[config.mk]
export PLATFORM = ihp-sg13g2
export DESIGN_NAME = mega_alu_wb_flat
export DESIGN_NICKNAME = d
export VERILOG_FILES = /design/src/rtl/mega_alu_wb_if.sv /design/src/rtl/mega_alu_wb.sv /design/src/flat_wrapper.sv
export SDC_FILE = /design/constraint.sdc
export NUM_CORES = 1
export LEC_CHECK = 0
export BUFFER_PORTS_ARGS = -buffer_cell sg13g2_buf_2
export CORE_ASPECT_RATIO = 0.75
export CORE_MARGIN = 22
export CORE_UTILIZATION = 40
export CTS_CLUSTER_SIZE = 7
export DETAILED_ROUTE_END_ITERATION = 10
export GPL_TIMING_DRIVEN = 0
export MAX_ROUTING_LAYER = Metal4
export PLACE_DENSITY_LB_ADDON = 0.12
export SYNTH_ARGS = -nofsm -noshare
export SYNTH_HDL_FRONTEND = slang
export SYNTH_SLANG_ARGS = --single-unit
export TNS_END_PERCENT = 1
[constraint.sdc]
create_clock -name clk -period 1.4 [get_ports clk]
set_input_delay 0.28 -clock clk [delete_from_list [all_inputs] [get_ports clk]]
set_output_delay 0.28 -clock clk [all_outputs]
set_load 0.01 [all_outputs]
[src/rtl/mega_alu_wb_if.sv]
// Result bus between the ALU stage and the write-back stage, plus the
// register-file write port and architectural SREG driven back upstream.
interface mega_alu_wb_if;
  localparam int unsigned AW = 5;
  localparam int unsigned DW = 8;
  localparam int unsigned RW = 16;

  logic          in_valid;
  logic          in_ready;
  logic [AW-1:0] in_rda;
  logic [RW-1:0] in_R;
  logic          in_wide;
  logic          in_rf_we;
  logic [DW-1:0] in_sreg;
  logic          in_sreg_we;
  logic          io_sreg_we;
  logic [DW-1:0] io_sreg_data;
  logic          rf_we;
  logic [AW-1:0] rf_addr;
  logic [DW-1:0] rf_data;
  logic [DW-1:0] sreg;
  logic          done;

  // Upstream side: presents results, observes the write-back stage.
  modport master (
    output in_valid, in_rda, in_R, in_wide, in_rf_we, in_sreg, in_sreg_we,
           io_sreg_we, io_sreg_data,
    input  in_ready, rf_we, rf_addr, rf_data, sreg, done
  );

  // Write-back stage side.
  modport slave (
    input  in_valid, in_rda, in_R, in_wide, in_rf_we, in_sreg, in_sreg_we,
           io_sreg_we, io_sreg_data,
    output in_ready, rf_we, rf_addr, rf_data, sreg, done
  );
endinterface

[src/rtl/mega_alu_wb.sv]
// ALU write-back stage: retires one ALU result per transaction as one or two
// register-file byte writes and owns the architectural SREG.
module mega_alu_wb #(
  parameter logic [7:0] SREG_INIT  = 8'h00,
  parameter bit         WIDE_ALIGN = 1'b1
) (
  input  logic          clk,
  input  logic          rst,
  mega_alu_wb_if.slave  bus
);
  localparam int unsigned AW = 5;
  localparam int unsigned DW = 8;

  typedef enum logic [1:0] {IDLE, WR_LO, WR_HI} state_t;

  state_t        r_state, w_state_nxt;
  logic          r_ready, w_ready_nxt;
  logic          r_rf_we, w_rf_we_nxt;
  logic [AW-1:0] r_rf_addr, w_rf_addr_nxt;
  logic [DW-1:0] r_rf_data, w_rf_data_nxt;
  logic          r_done, w_done_nxt;
  logic [DW-1:0] r_sreg, w_sreg_nxt;
  logic [DW-1:0] r_hi, w_hi_nxt;
  logic          r_wide, w_wide_nxt;
  logic          w_accept;

  assign w_accept = bus.in_valid && (r_state == IDLE);

  // Next-state and next-output decode; outputs are registered one edge later.
  always_comb begin
    w_state_nxt   = r_state;
    w_rf_we_nxt   = 1'b0;
    w_rf_addr_nxt = r_rf_addr;
    w_rf_data_nxt = r_rf_data;
    w_done_nxt    = 1'b0;
    w_hi_nxt      = r_hi;
    w_wide_nxt    = r_wide;
    unique case (r_state)
      IDLE: begin
        if (w_accept) begin
          w_hi_nxt   = bus.in_R[15:8];
          w_wide_nxt = bus.in_wide;
          if (bus.in_rf_we) begin
            w_state_nxt   = WR_LO;
            w_rf_we_nxt   = 1'b1;
            w_rf_addr_nxt = (bus.in_wide && WIDE_ALIGN) ? {bus.in_rda[4:1], 1'b0}
                                                       : bus.in_rda;
            w_rf_data_nxt = bus.in_R[7:0];
            w_done_nxt    = !bus.in_wide;
          end else begin
            w_done_nxt = 1'b1;
          end
        end
      end
      WR_LO: begin
        if (r_wide) begin
          w_state_nxt   = WR_HI;
          w_rf_we_nxt   = 1'b1;
          w_rf_addr_nxt = AW'(r_rf_addr + AW'(1));
          w_rf_data_nxt = r_hi;
          w_done_nxt    = 1'b1;
        end else begin
          w_state_nxt = IDLE;
        end
      end
      WR_HI:   w_state_nxt = IDLE;
      default: w_state_nxt = IDLE;
    endcase
    w_ready_nxt = (w_state_nxt == IDLE);
  end

  // SREG: a direct I/O write overrides a simultaneous ALU flag commit.
  always_comb begin
    w_sreg_nxt = r_sreg;
    if (bus.io_sreg_we) begin
      w_sreg_nxt = bus.io_sreg_data;
    end else if (w_accept && bus.in_sreg_we) begin
      w_sreg_nxt = bus.in_sreg;
    end
  end

  // State and output registers; reset drops any pending byte write.
  always_ff @(posedge clk or posedge rst) begin
    if (rst) begin
      r_state   <= IDLE;
      r_ready   <= 1'b1;
      r_rf_we   <= 1'b0;
      r_rf_addr <= '0;
      r_rf_data <= '0;
      r_done    <= 1'b0;
      r_sreg    <= SREG_INIT;
      r_hi      <= '0;
      r_wide    <= 1'b0;
    end else begin
      r_state   <= w_state_nxt;
      r_ready   <= w_ready_nxt;
      r_rf_we   <= w_rf_we_nxt;
      r_rf_addr <= w_rf_addr_nxt;
      r_rf_data <= w_rf_data_nxt;
      r_done    <= w_done_nxt;
      r_sreg    <= w_sreg_nxt;
      r_hi      <= w_hi_nxt;
      r_wide    <= w_wide_nxt;
    end
  end

  assign bus.in_ready = r_ready;
  assign bus.rf_we    = r_rf_we;
  assign bus.rf_addr  = r_rf_addr;
  assign bus.rf_data  = r_rf_data;
  assign bus.done     = r_done;
  assign bus.sreg     = r_sreg;
endmodule

[src/flat_wrapper.sv]
// flat-port wrapper written by rule: the top's interface ports become plain ports
module mega_alu_wb_flat 
#(
  parameter logic [7:0] SREG_INIT  = 8'h00,
  parameter bit         WIDE_ALIGN = 1'b1
)
  (clk, rst, bus_in_valid, bus_in_rda, bus_in_R, bus_in_wide, bus_in_rf_we, bus_in_sreg, bus_in_sreg_we, bus_io_sreg_we, bus_io_sreg_data, bus_in_ready, bus_rf_we, bus_rf_addr, bus_rf_data, bus_sreg, bus_done);
  mega_alu_wb_if bus_i ();
  input  logic clk;
  input  logic rst;
  input wire logic [$bits(bus_i.in_valid)-1:0] bus_in_valid;
  input wire logic [$bits(bus_i.in_rda)-1:0] bus_in_rda;
  input wire logic [$bits(bus_i.in_R)-1:0] bus_in_R;
  input wire logic [$bits(bus_i.in_wide)-1:0] bus_in_wide;
  input wire logic [$bits(bus_i.in_rf_we)-1:0] bus_in_rf_we;
  input wire logic [$bits(bus_i.in_sreg)-1:0] bus_in_sreg;
  input wire logic [$bits(bus_i.in_sreg_we)-1:0] bus_in_sreg_we;
  input wire logic [$bits(bus_i.io_sreg_we)-1:0] bus_io_sreg_we;
  input wire logic [$bits(bus_i.io_sreg_data)-1:0] bus_io_sreg_data;
  output wire logic [$bits(bus_i.in_ready)-1:0] bus_in_ready;
  output wire logic [$bits(bus_i.rf_we)-1:0] bus_rf_we;
  output wire logic [$bits(bus_i.rf_addr)-1:0] bus_rf_addr;
  output wire logic [$bits(bus_i.rf_data)-1:0] bus_rf_data;
  output wire logic [$bits(bus_i.sreg)-1:0] bus_sreg;
  output wire logic [$bits(bus_i.done)-1:0] bus_done;
  assign bus_i.in_valid = bus_in_valid;
  assign bus_i.in_rda = bus_in_rda;
  assign bus_i.in_R = bus_in_R;
  assign bus_i.in_wide = bus_in_wide;
  assign bus_i.in_rf_we = bus_in_rf_we;
  assign bus_i.in_sreg = bus_in_sreg;
  assign bus_i.in_sreg_we = bus_in_sreg_we;
  assign bus_i.io_sreg_we = bus_io_sreg_we;
  assign bus_i.io_sreg_data = bus_io_sreg_data;
  assign bus_in_ready = bus_i.in_ready;
  assign bus_rf_we = bus_i.rf_we;
  assign bus_rf_addr = bus_i.rf_addr;
  assign bus_rf_data = bus_i.rf_data;
  assign bus_sreg = bus_i.sreg;
  assign bus_done = bus_i.done;
  mega_alu_wb #(.SREG_INIT(SREG_INIT), .WIDE_ALIGN(WIDE_ALIGN)) u_core (.clk(clk), .rst(rst), .bus(bus_i));
endmodule
==> results of run 1 <==
layer usage:
metal,track usage,share of wire,vias to the layer above
Metal3,0.08035,0.41,4
Metal5,-,0,-
Metal1,-,-,650
Metal2,0.1452,0.59,533
Metal4,0,0.0024,0
worst max path at each step:
| stage | start | endpoint | slack [ns] | depth (start not counted) |
|---|---|---|---|---|
| detailed placement | bus_in_rf_we | u_core.bus.rf_data[0] | 0.04 | 7 |
| global route | u_core.r_state[0] | u_core.bus.sreg[6] | 0.07 | 7 |
| floorplan | rst | u_core.bus.done | 0.30 | 1 |
| CTS | u_core.r_state[0] | u_core.bus.sreg[1] | 0.13 | 7 |
| finish | u_core.r_state[0] | u_core.bus.sreg[1] | 0.15 | 7 |
| global placement | rst | u_core.bus.rf_we | 0.009 | 2 |
registers in the layout (all words and copies together) (netlist names):
name / count
u_core.bus.done: 1
u_core.bus.in_ready: 1
u_core.bus.rf_addr: 5
u_core.bus.rf_data: 8
u_core.bus.rf_we: 1
u_core.bus.sreg: 8
u_core.r_hi: 8
u_core.r_state: 2
u_core.r_wide: 1
worst max-delay path: stages, from the launching register on:
cell and delay [ns]:
dfrbpq_1 0.21, nor2_2 0.08, and2_1 0.11, buf_8 0.08, buf_1 0.22, a21o_2 0.18, buf_8 0.09, mux2_1 0.15
through the flow:
| stage | utilization | power (W) | hold slack, ns | instance area [um^2] | setup slack [ns] |
|---|---|---|---|---|---|
| 2_1_floorplan | - | 0.001914 | 0.2736 | 2954 | 0.3047 |
| 3_3_place_gp | 0.5003 | 0.002116 | 0.2887 | 3553 | 0.008568 |
| 3_5_place_dp | 0.5105 | 0.002140 | 0.2973 | 3625 | 0.04322 |
| 4_1_cts | 0.5327 | 0.002629 | 0.2108 | 3783 | 0.1287 |
| 5_1_grt | 0.5327 | 0.002716 | 0.1985 | 3783 | 0.07483 |
| 6_report | 0.5327 | 0.002600 | 0.2242 | 3783 | 0.1524 |
cell usage in the layout, fill, tap and decap left out, drive strengths merged:
cell type and instances:
or2 1, nor3 1, a21o 3, dfrbpq 35
nand4 1, and3 1, nand2b 2, a21oi 4
and2 3, nor2 2, a22oi 3, o21ai 6
nand3 3, nand3b 1, nor2b 1, nand2 5
inv 11, mux2 41, buf 91
area by class of cell:
class | count | area (um^2)
fillers | 404 | 3319
plain buffers | 6 | 103.4
flip-flops and latches | 35 | 1715
multi-input cells | 78 | 1098
repair buffers | 76 | 671.3
clock inverters | 5 | 27.22
inverters | 6 | 38.10
clock buffers | 9 | 130.6
power breakdown:
part	internal, W	total, W	switching, W
clock	0.000246	0.000485	0.000239
combinational	0.000264	0.000454	0.000190
sequential	0.00159	0.00166	0.0000758
cells in the mapped netlist, drive strengths merged:
master,instances
dfrbpq,35
buf,6
and3,1
and2,3
a21oi,4
mux2,41
a21o,3
nand4,1
inv,6
a22oi,3
nand2,5
nand3b,1
nand2b,2
nor3,1
or2,1
nor2,2
nand3,3
o21ai,6
nor2b,1
cells by family after synthesis:
kind of cell / synth area share
AOI/OAI and AO/OA: 0.05525
buffers and inverters: 0.04791
DFF: 0.5805
muxes: 0.2519
and+or+nand+nor: 0.06450
==> impl_metrics.toml, run 1 <==
[finish]
fin_cells = 215
nNetsFinal = 256
num_antenna_cells = 0
drive_above_1_share = 0.3907
area_delta_synth_final_pct = 28.07

[route]
drcViolationCount = 0
dr.pass1.iters = 5
routed-wl-metal3_um = 2593
dr.first_iter.drc_count = 43
ant_nets = 0
finalWirelength_um = 6369
wl_metal2_um = 3761
vias = 1187
metal4_wirelength_um = 15
via_per_inst = 5.521
wire_per_inst_um = 29.62

[place]
dp_hpwl_um = 5260
placedCellCount = 201
portBuffers = 66
gp_congestion = 0.6223

[clock_network]
htreeDepth = 3
clock-sinks = 35
insertion_delay_ns = 0.22
cts_tree = "built"
clock_path_buffers = 2
ctsResizeCount = 0
cts_setup_buffers = 0
path_clk_slew_ns = 0.04
ctsRootBufferMaster = "buf_4"
numCtsBuffers = 9
hold_buffers = 0

[power_and_ir_drop]
power.leakage_nw = 231.3
pwr_density_cell_nw_per_um2 = 687.4
ir_worst_vdd_v = 0.005471

[timing]
worst_clock_skew_ns = 0.005332
drv_fanout = 0
fin_crit_ns = 1.248
slew_headroom = 0.8839
drv_slew = 0
timing.fmax_ghz = 0.8015
grt_setup_unrepaired = "no"
hold_viol_final = 0
tightest_slew_ns = 0.2912
final.setup.tns_ns = 0
post-route-period-util = 0.8912
finalSetupViolations = 0

[job]
drv_cap = 0

[logic_synthesis]
synth_area_um2 = 2954
synth.top_cell.area_share = 0.5805
synth.distinct_cells = 24
syn_inst = 125
yosysSeqAreaShare = 0.5805
ys_ff_latch = 35
synth_warnings = 1
postSynthAreaPerCell_um2 = 23.63
syn_nets = 169
synth.area.top_cells = "dfrbpq_1, mux2_1, buf_8"
yosysTopAreaCell = "dfrbpq_1"

[die]
chipWidth_um = 143.2
die_area_um2 = 16960
start_util = 0.4159
tap_cells = 0
core_um2 = 7102
die_h_um = 118.4
row_count = 19
io_pins = 68

[min_path]
hold_class = "input port to register"
whs_path_depth = 2
hold_start = "bus_in_rf_we"
min_to = "u_core.r_state[0]"

[grt]
grt_max_degree = 9
grt_pass1_vias = 1347
antenna_found_initial = 0
gr-usage-all-layers = 0.07564
grt_overflow = 0
grt_pass1_wl_um = 9540

[setup_path]
worstReg2RegEnd = "u_core.bus.sreg[1]"
crit_required_ns = 1.50
r2r_start = "u_core.r_state[0]"
end_kind = "register"
worstRegToRegCells = 7
cp-start-kind = "register"
path_class = "register to register"
crit_arrival_ns = 1.35
critPathMaxFanout = 8
rrSetupSlack_ns = 0.15

[run_status]
outcome = "complete, no violations"
(Power assumes the default switching activity.)
==> run 2, diff against run 1 <==
CORE_MARGIN = 30   (was 22)
PLACE_DENSITY = 0.67   (was not set)
PLACE_DENSITY_LB_ADDON = not set   (was 0.12)
TNS_END_PERCENT = not set   (was 1)
==> run 2 against run 1 <==
Effect of this change: core utilization down 0.10 points; clock skew up 0.0012 ns; largest cell class unchanged; critical endpoint is now u_core.bus.sreg[3]; highest routed layer unchanged; critical path depth unchanged.
==> impl_metrics.toml, run 2 (synthesis results as in run 1) <==
[clock_network]
ctsResizeCount = 0
clock-sinks = 35
ctsRootBufferMaster = "buf_4"
cts_setup_buffers = 0
insertion_delay_ns = 0.23
clock_path_buffers = 2
htreeDepth = 3
hold_buffers = 0
path_clk_slew_ns = 0.04
numCtsBuffers = 9
cts_tree = "built"

[finish]
num_antenna_cells = 0
nFillCells = 395
layout_common_cells = "buf_2, mux2_1, dfrbpq_1"
design_area_um2 = 3776
area_delta_synth_final_pct = 27.83
drive_above_1_share = 0.3925
nNetsFinal = 255
final_common_cell = "buf_2"

[route]
routed-wl-metal3_um = 2538
dr.first_iter.drc_count = 28
vias = 1220
dr.pass1.iters = 4
ant_nets = 0
wl_metal2_um = 4362
drcViolationCount = 0
wire_per_inst_um = 32.75
metal4_wirelength_um = 107
via_per_inst = 5.701
finalWirelength_um = 7008

[timing]
drv_slew = 0
grt_setup_unrepaired = "no"
hold_viol_final = 0
worst_clock_skew_ns = 0.006563
timing.final.ws_setup_ns = 0.1614
final.setup.tns_ns = 0
post-route-period-util = 0.8847
timing.fmax_ghz = 0.8074
fin_crit_ns = 1.239
holdWs_ns = 0.2119
tightest_slew_ns = 0.2904
drv_fanout = 0
finalSetupViolations = 0
slew_headroom = 0.8842

[place]
dp_slack_ns = 0.07364
gp_congestion = 0.6340
dpl-instance-area_um2 = 3618
portBuffers = 66
dp_hpwl_um = 5893

[grt]
grt_pass1_wl_um = 9799
gr-usage-all-layers = 0.06194
grt_max_degree = 9
grt_pass1_vias = 1291
antenna_found_initial = 0
grt_overflow = 0

[die]
row_count = 19
tap_cells = 0
chipWidth_um = 159.2
die_h_um = 134.4
start_util = 0.4159
die_area_um2 = 21400
io_pins = 68
core_um2 = 7102

[setup_path]
rrSetupSlack_ns = 0.16
critPathMaxFanout = 8
path_class = "register to register"
worstRegToRegCells = 7
cp-start-kind = "register"
crit_arrival_ns = 1.35
cp-startpoint = "u_core.r_state[0]"
r2r_start = "u_core.r_state[0]"
worstReg2RegEnd = "u_core.bus.sreg[3]"
crit_required_ns = 1.51
setup.worst_path.end = "u_core.bus.sreg[3]"
end_kind = "register"

[power_and_ir_drop]
power_w = 0.002611
pwr_density_cell_nw_per_um2 = 691.6
ir_worst_vdd_v = 0.005372
power.leakage_nw = 233.2

[min_path]
hold_class = "input port to register"

[run_status]
outcome = "complete, no violations"

[job]
drv_cap = 0
[run 2: changes by cell type in the layout (fill, tap and decap cells not counted)]
cell	before	now
buf_1	10	9
[run 2: report_power, final]
group          switching [W]  internal, W
Sequential         0.0000760      0.00159
Clock               0.000240     0.000246
Combinational       0.000199     0.000264
Total               0.000515      0.00210
[run 2: worst min-delay path by stage]
stage / start / end / slack, ns / depth (start not counted)
after floorplan: u_core.r_wide / u_core.r_state[1] / 0.27 / 1
after global placement: u_core.bus.rf_addr[2] / u_core.bus.rf_addr[2] / 0.28 / 2
after detailed placement: u_core.bus.rf_addr[2] / u_core.bus.rf_addr[2] / 0.31 / 2
after CTS: bus_in_rf_we / u_core.r_state[0] / 0.21 / 2
after global routing: bus_in_rf_we / u_core.r_state[0] / 0.20 / 2
final: bus_in_rf_we / u_core.r_state[0] / 0.21 / 2
[run 2: routing by layer]
metal / track usage / part of all wire / vias to the layer above
Metal5: - / 0 / -
Metal4: 0 / 0.015 / 0
Metal3: 0.06051 / 0.36 / 16
Metal2: 0.1258 / 0.62 / 558
Metal1: - / - / 646
[run 2: critical path: stages, from the launching register on]
cell      delay [ns]
dfrbpq_1        0.22
nor2_2          0.08
and2_1          0.12
buf_8           0.08
buf_1           0.20
a21o_2          0.17
buf_8           0.09
mux2_1          0.16
[run 2: area by class of cell]
class / instances / area, um^2 / area share
Clock inverter: 5 / 27.22 / 0.007208
Clock buffer: 9 / 130.6 / 0.03460
Multi-Input combinational cell: 78 / 1098 / 0.2907
Buffer: 6 / 103.4 / 0.02739
Timing Repair Buffer: 75 / 664.1 / 0.1759
Inverter: 6 / 38.10 / 0.01009
Sequential cell: 35 / 1715 / 0.4541
[run 2: per-stage QoR]
stage,std cells,util
floorplan,125,-
detailed placement,200,0.5095
finish,214,0.5317
global route,214,0.5317
CTS,214,0.5317
global placement,191,0.5003
==> run 3, diff against run 2 <==
ABC_CLOCK_PERIOD_IN_PS = 1400   (was not set)
BUFFER_PORTS_ARGS = not set   (was -buffer_cell sg13g2_buf_2)
DONT_BUFFER_PORTS = 1   (was not set)
PLACE_DENSITY = not set   (was 0.67)
SKIP_CTS_REPAIR_TIMING = 1   (was not set)
==> run 3 against run 2 <==
Effect of this change: cell count is 30% lower; first-iteration DRC count is 18% higher; sequential share of layout area is 8.4 points higher; sequential power is 4% higher; non-clock buffer count is 65 lower; total power is 5.2% lower; register-to-register slack worse by 0.03 ns; critical path type unchanged.
==> impl_metrics.toml, run 3 (synthesis results as in run 1) <==
[route]
via_per_inst = 6.785
routed-wl-metal3_um = 2557
ant_nets = 0
metal4_wirelength_um = 65
vias = 1011
dr.pass1.iters = 4
wire_per_inst_um = 46.36
dr.first_iter.drc_count = 33
wl_metal2_um = 4284
route.top_layer_used = "Metal4"
drcViolationCount = 0
finalWirelength_um = 6907

[timing]
final.setup.tns_ns = 0
grt_setup_unrepaired = "no"
drv_slew = 0
worst_clock_skew_ns = 0.002586
timing.fmax_ghz = 0.7857
slew_headroom = 0.8545
post-route-period-util = 0.9091
drv_fanout = 0
finalSetupViolations = 0
hold_viol_final = 0
fin_crit_ns = 1.273
tightest_slew_ns = 0.3647

[die]
die_h_um = 134.4
tap_cells = 0
start_util = 0.4159
row_count = 19
chipWidth_um = 159.2
die_area_um2 = 21400
io_pins = 68
core_um2 = 7102

[place]
placedCellCount = 135
gp_congestion = 0.6414
dp_hpwl_um = 5796
portBuffers = 0

[setup_path]
crit_slowest_cell = "dfrbpq_1"
path_class = "register to register"
cp-start-kind = "register"
crit_arrival_ns = 1.38
path_cells = "nand3b_1, a21o_1, inv_4, buf_8, buf_1, mux2_1"
critical-path-max-stage-delay_ns = 0.22
end_kind = "register"
critPathMaxFanout = 8
crit_required_ns = 1.51

[grt]
grt_overflow = 0
grt_max_degree = 9
gr-usage-all-layers = 0.06303
antenna_found_initial = 0
grt_pass1_vias = 1132
grt_pass1_wl_um = 9763

[job]
drv_cap = 0

[power_and_ir_drop]
pwr_density_cell_nw_per_um2 = 777.6
power.leakage_nw = 263.6
ir_worst_vdd_v = 0.003799

[clock_network]
path_clk_slew_ns = 0.04
htreeDepth = 3
numCtsBuffers = 9
clock_path_buffers = 2
clock-sinks = 35
cts_tree = "built"
insertion_delay_ns = 0.22
ctsRootBufferMaster = "buf_4"

[finish]
num_antenna_cells = 0
layout_common_cells = "mux2_1, dfrbpq_1, inv_1, buf_4, buf_1"
final_common_cell = "mux2_1"
area_delta_synth_final_pct = 7.801
drive_above_1_share = 0.1208
nNetsFinal = 190
fin_cells = 149

[run_status]
outcome = "complete, no violations"

[min_path]
hold_class = "input port to register"
[run 3: final cells by class]
type / instances / area [um^2]
Inverter: 6 / 38.10
Buffer: 6 / 103.4
Clock inverter: 5 / 27.22
Sequential cell: 35 / 1715
Timing Repair Buffer: 10 / 72.58
Clock buffer: 9 / 130.6
Fill cell: 408 / 3917
Multi-Input combinational cell: 78 / 1098
[run 3: through the flow]
stage	hold WS (ns)	util	instance area (um^2)	total power (W)	worst slack [ns]
finish	0.1451	0.4484	3184	0.002476	0.1273
floorplan	0.2736	-	2954	0.001914	0.3047
global route	0.1155	0.4484	3184	0.002579	0.04843
detailed placement	0.3022	0.4262	3026	0.002025	0.1137
CTS	0.1334	0.4484	3184	0.002505	0.1204
global placement	0.2863	0.4159	2954	0.001993	0.1051
[run 3: routing by layer]
layer | GRT usage | vias up
Metal4 | 0.001708 | 0
Metal3 | 0.06100 | 4
Metal2 | 0.1271 | 489
Metal1 | - | 518
Metal5 | - | -
[run 3: critical path, delay by kind of cell, from the launching register on]
family          cells  cell delay [ns]
compound gates      1             0.20
buf+inv             3             0.39
flops               1             0.22
mux                 1             0.21
simple gates        1             0.13
[run 3: final timing paths]
check                      cells after the start         startpoint  slack, ns                    end
setup reg to reg                               6  u_core.r_state[0]       0.13  u_core.bus.rf_data[2]
min in group asynchronous                      3                rst       0.49  u_core.bus.rf_addr[4]
hold / removal                                 1       bus_in_rf_we       0.15      u_core.r_state[0]
max in group asynchronous                      3                rst       0.77         u_core.r_hi[3]
hold reg to reg                                1     u_core.r_hi[2]       0.32         u_core.r_hi[2]
setup / recovery                               6  u_core.r_state[0]       0.13  u_core.bus.rf_data[2]
[run 3: power by group]
part           switching [W]  internal, W
combinational       0.000110     0.000162
sequential          0.000139      0.00159
clock               0.000233     0.000246
total               0.000481      0.00199
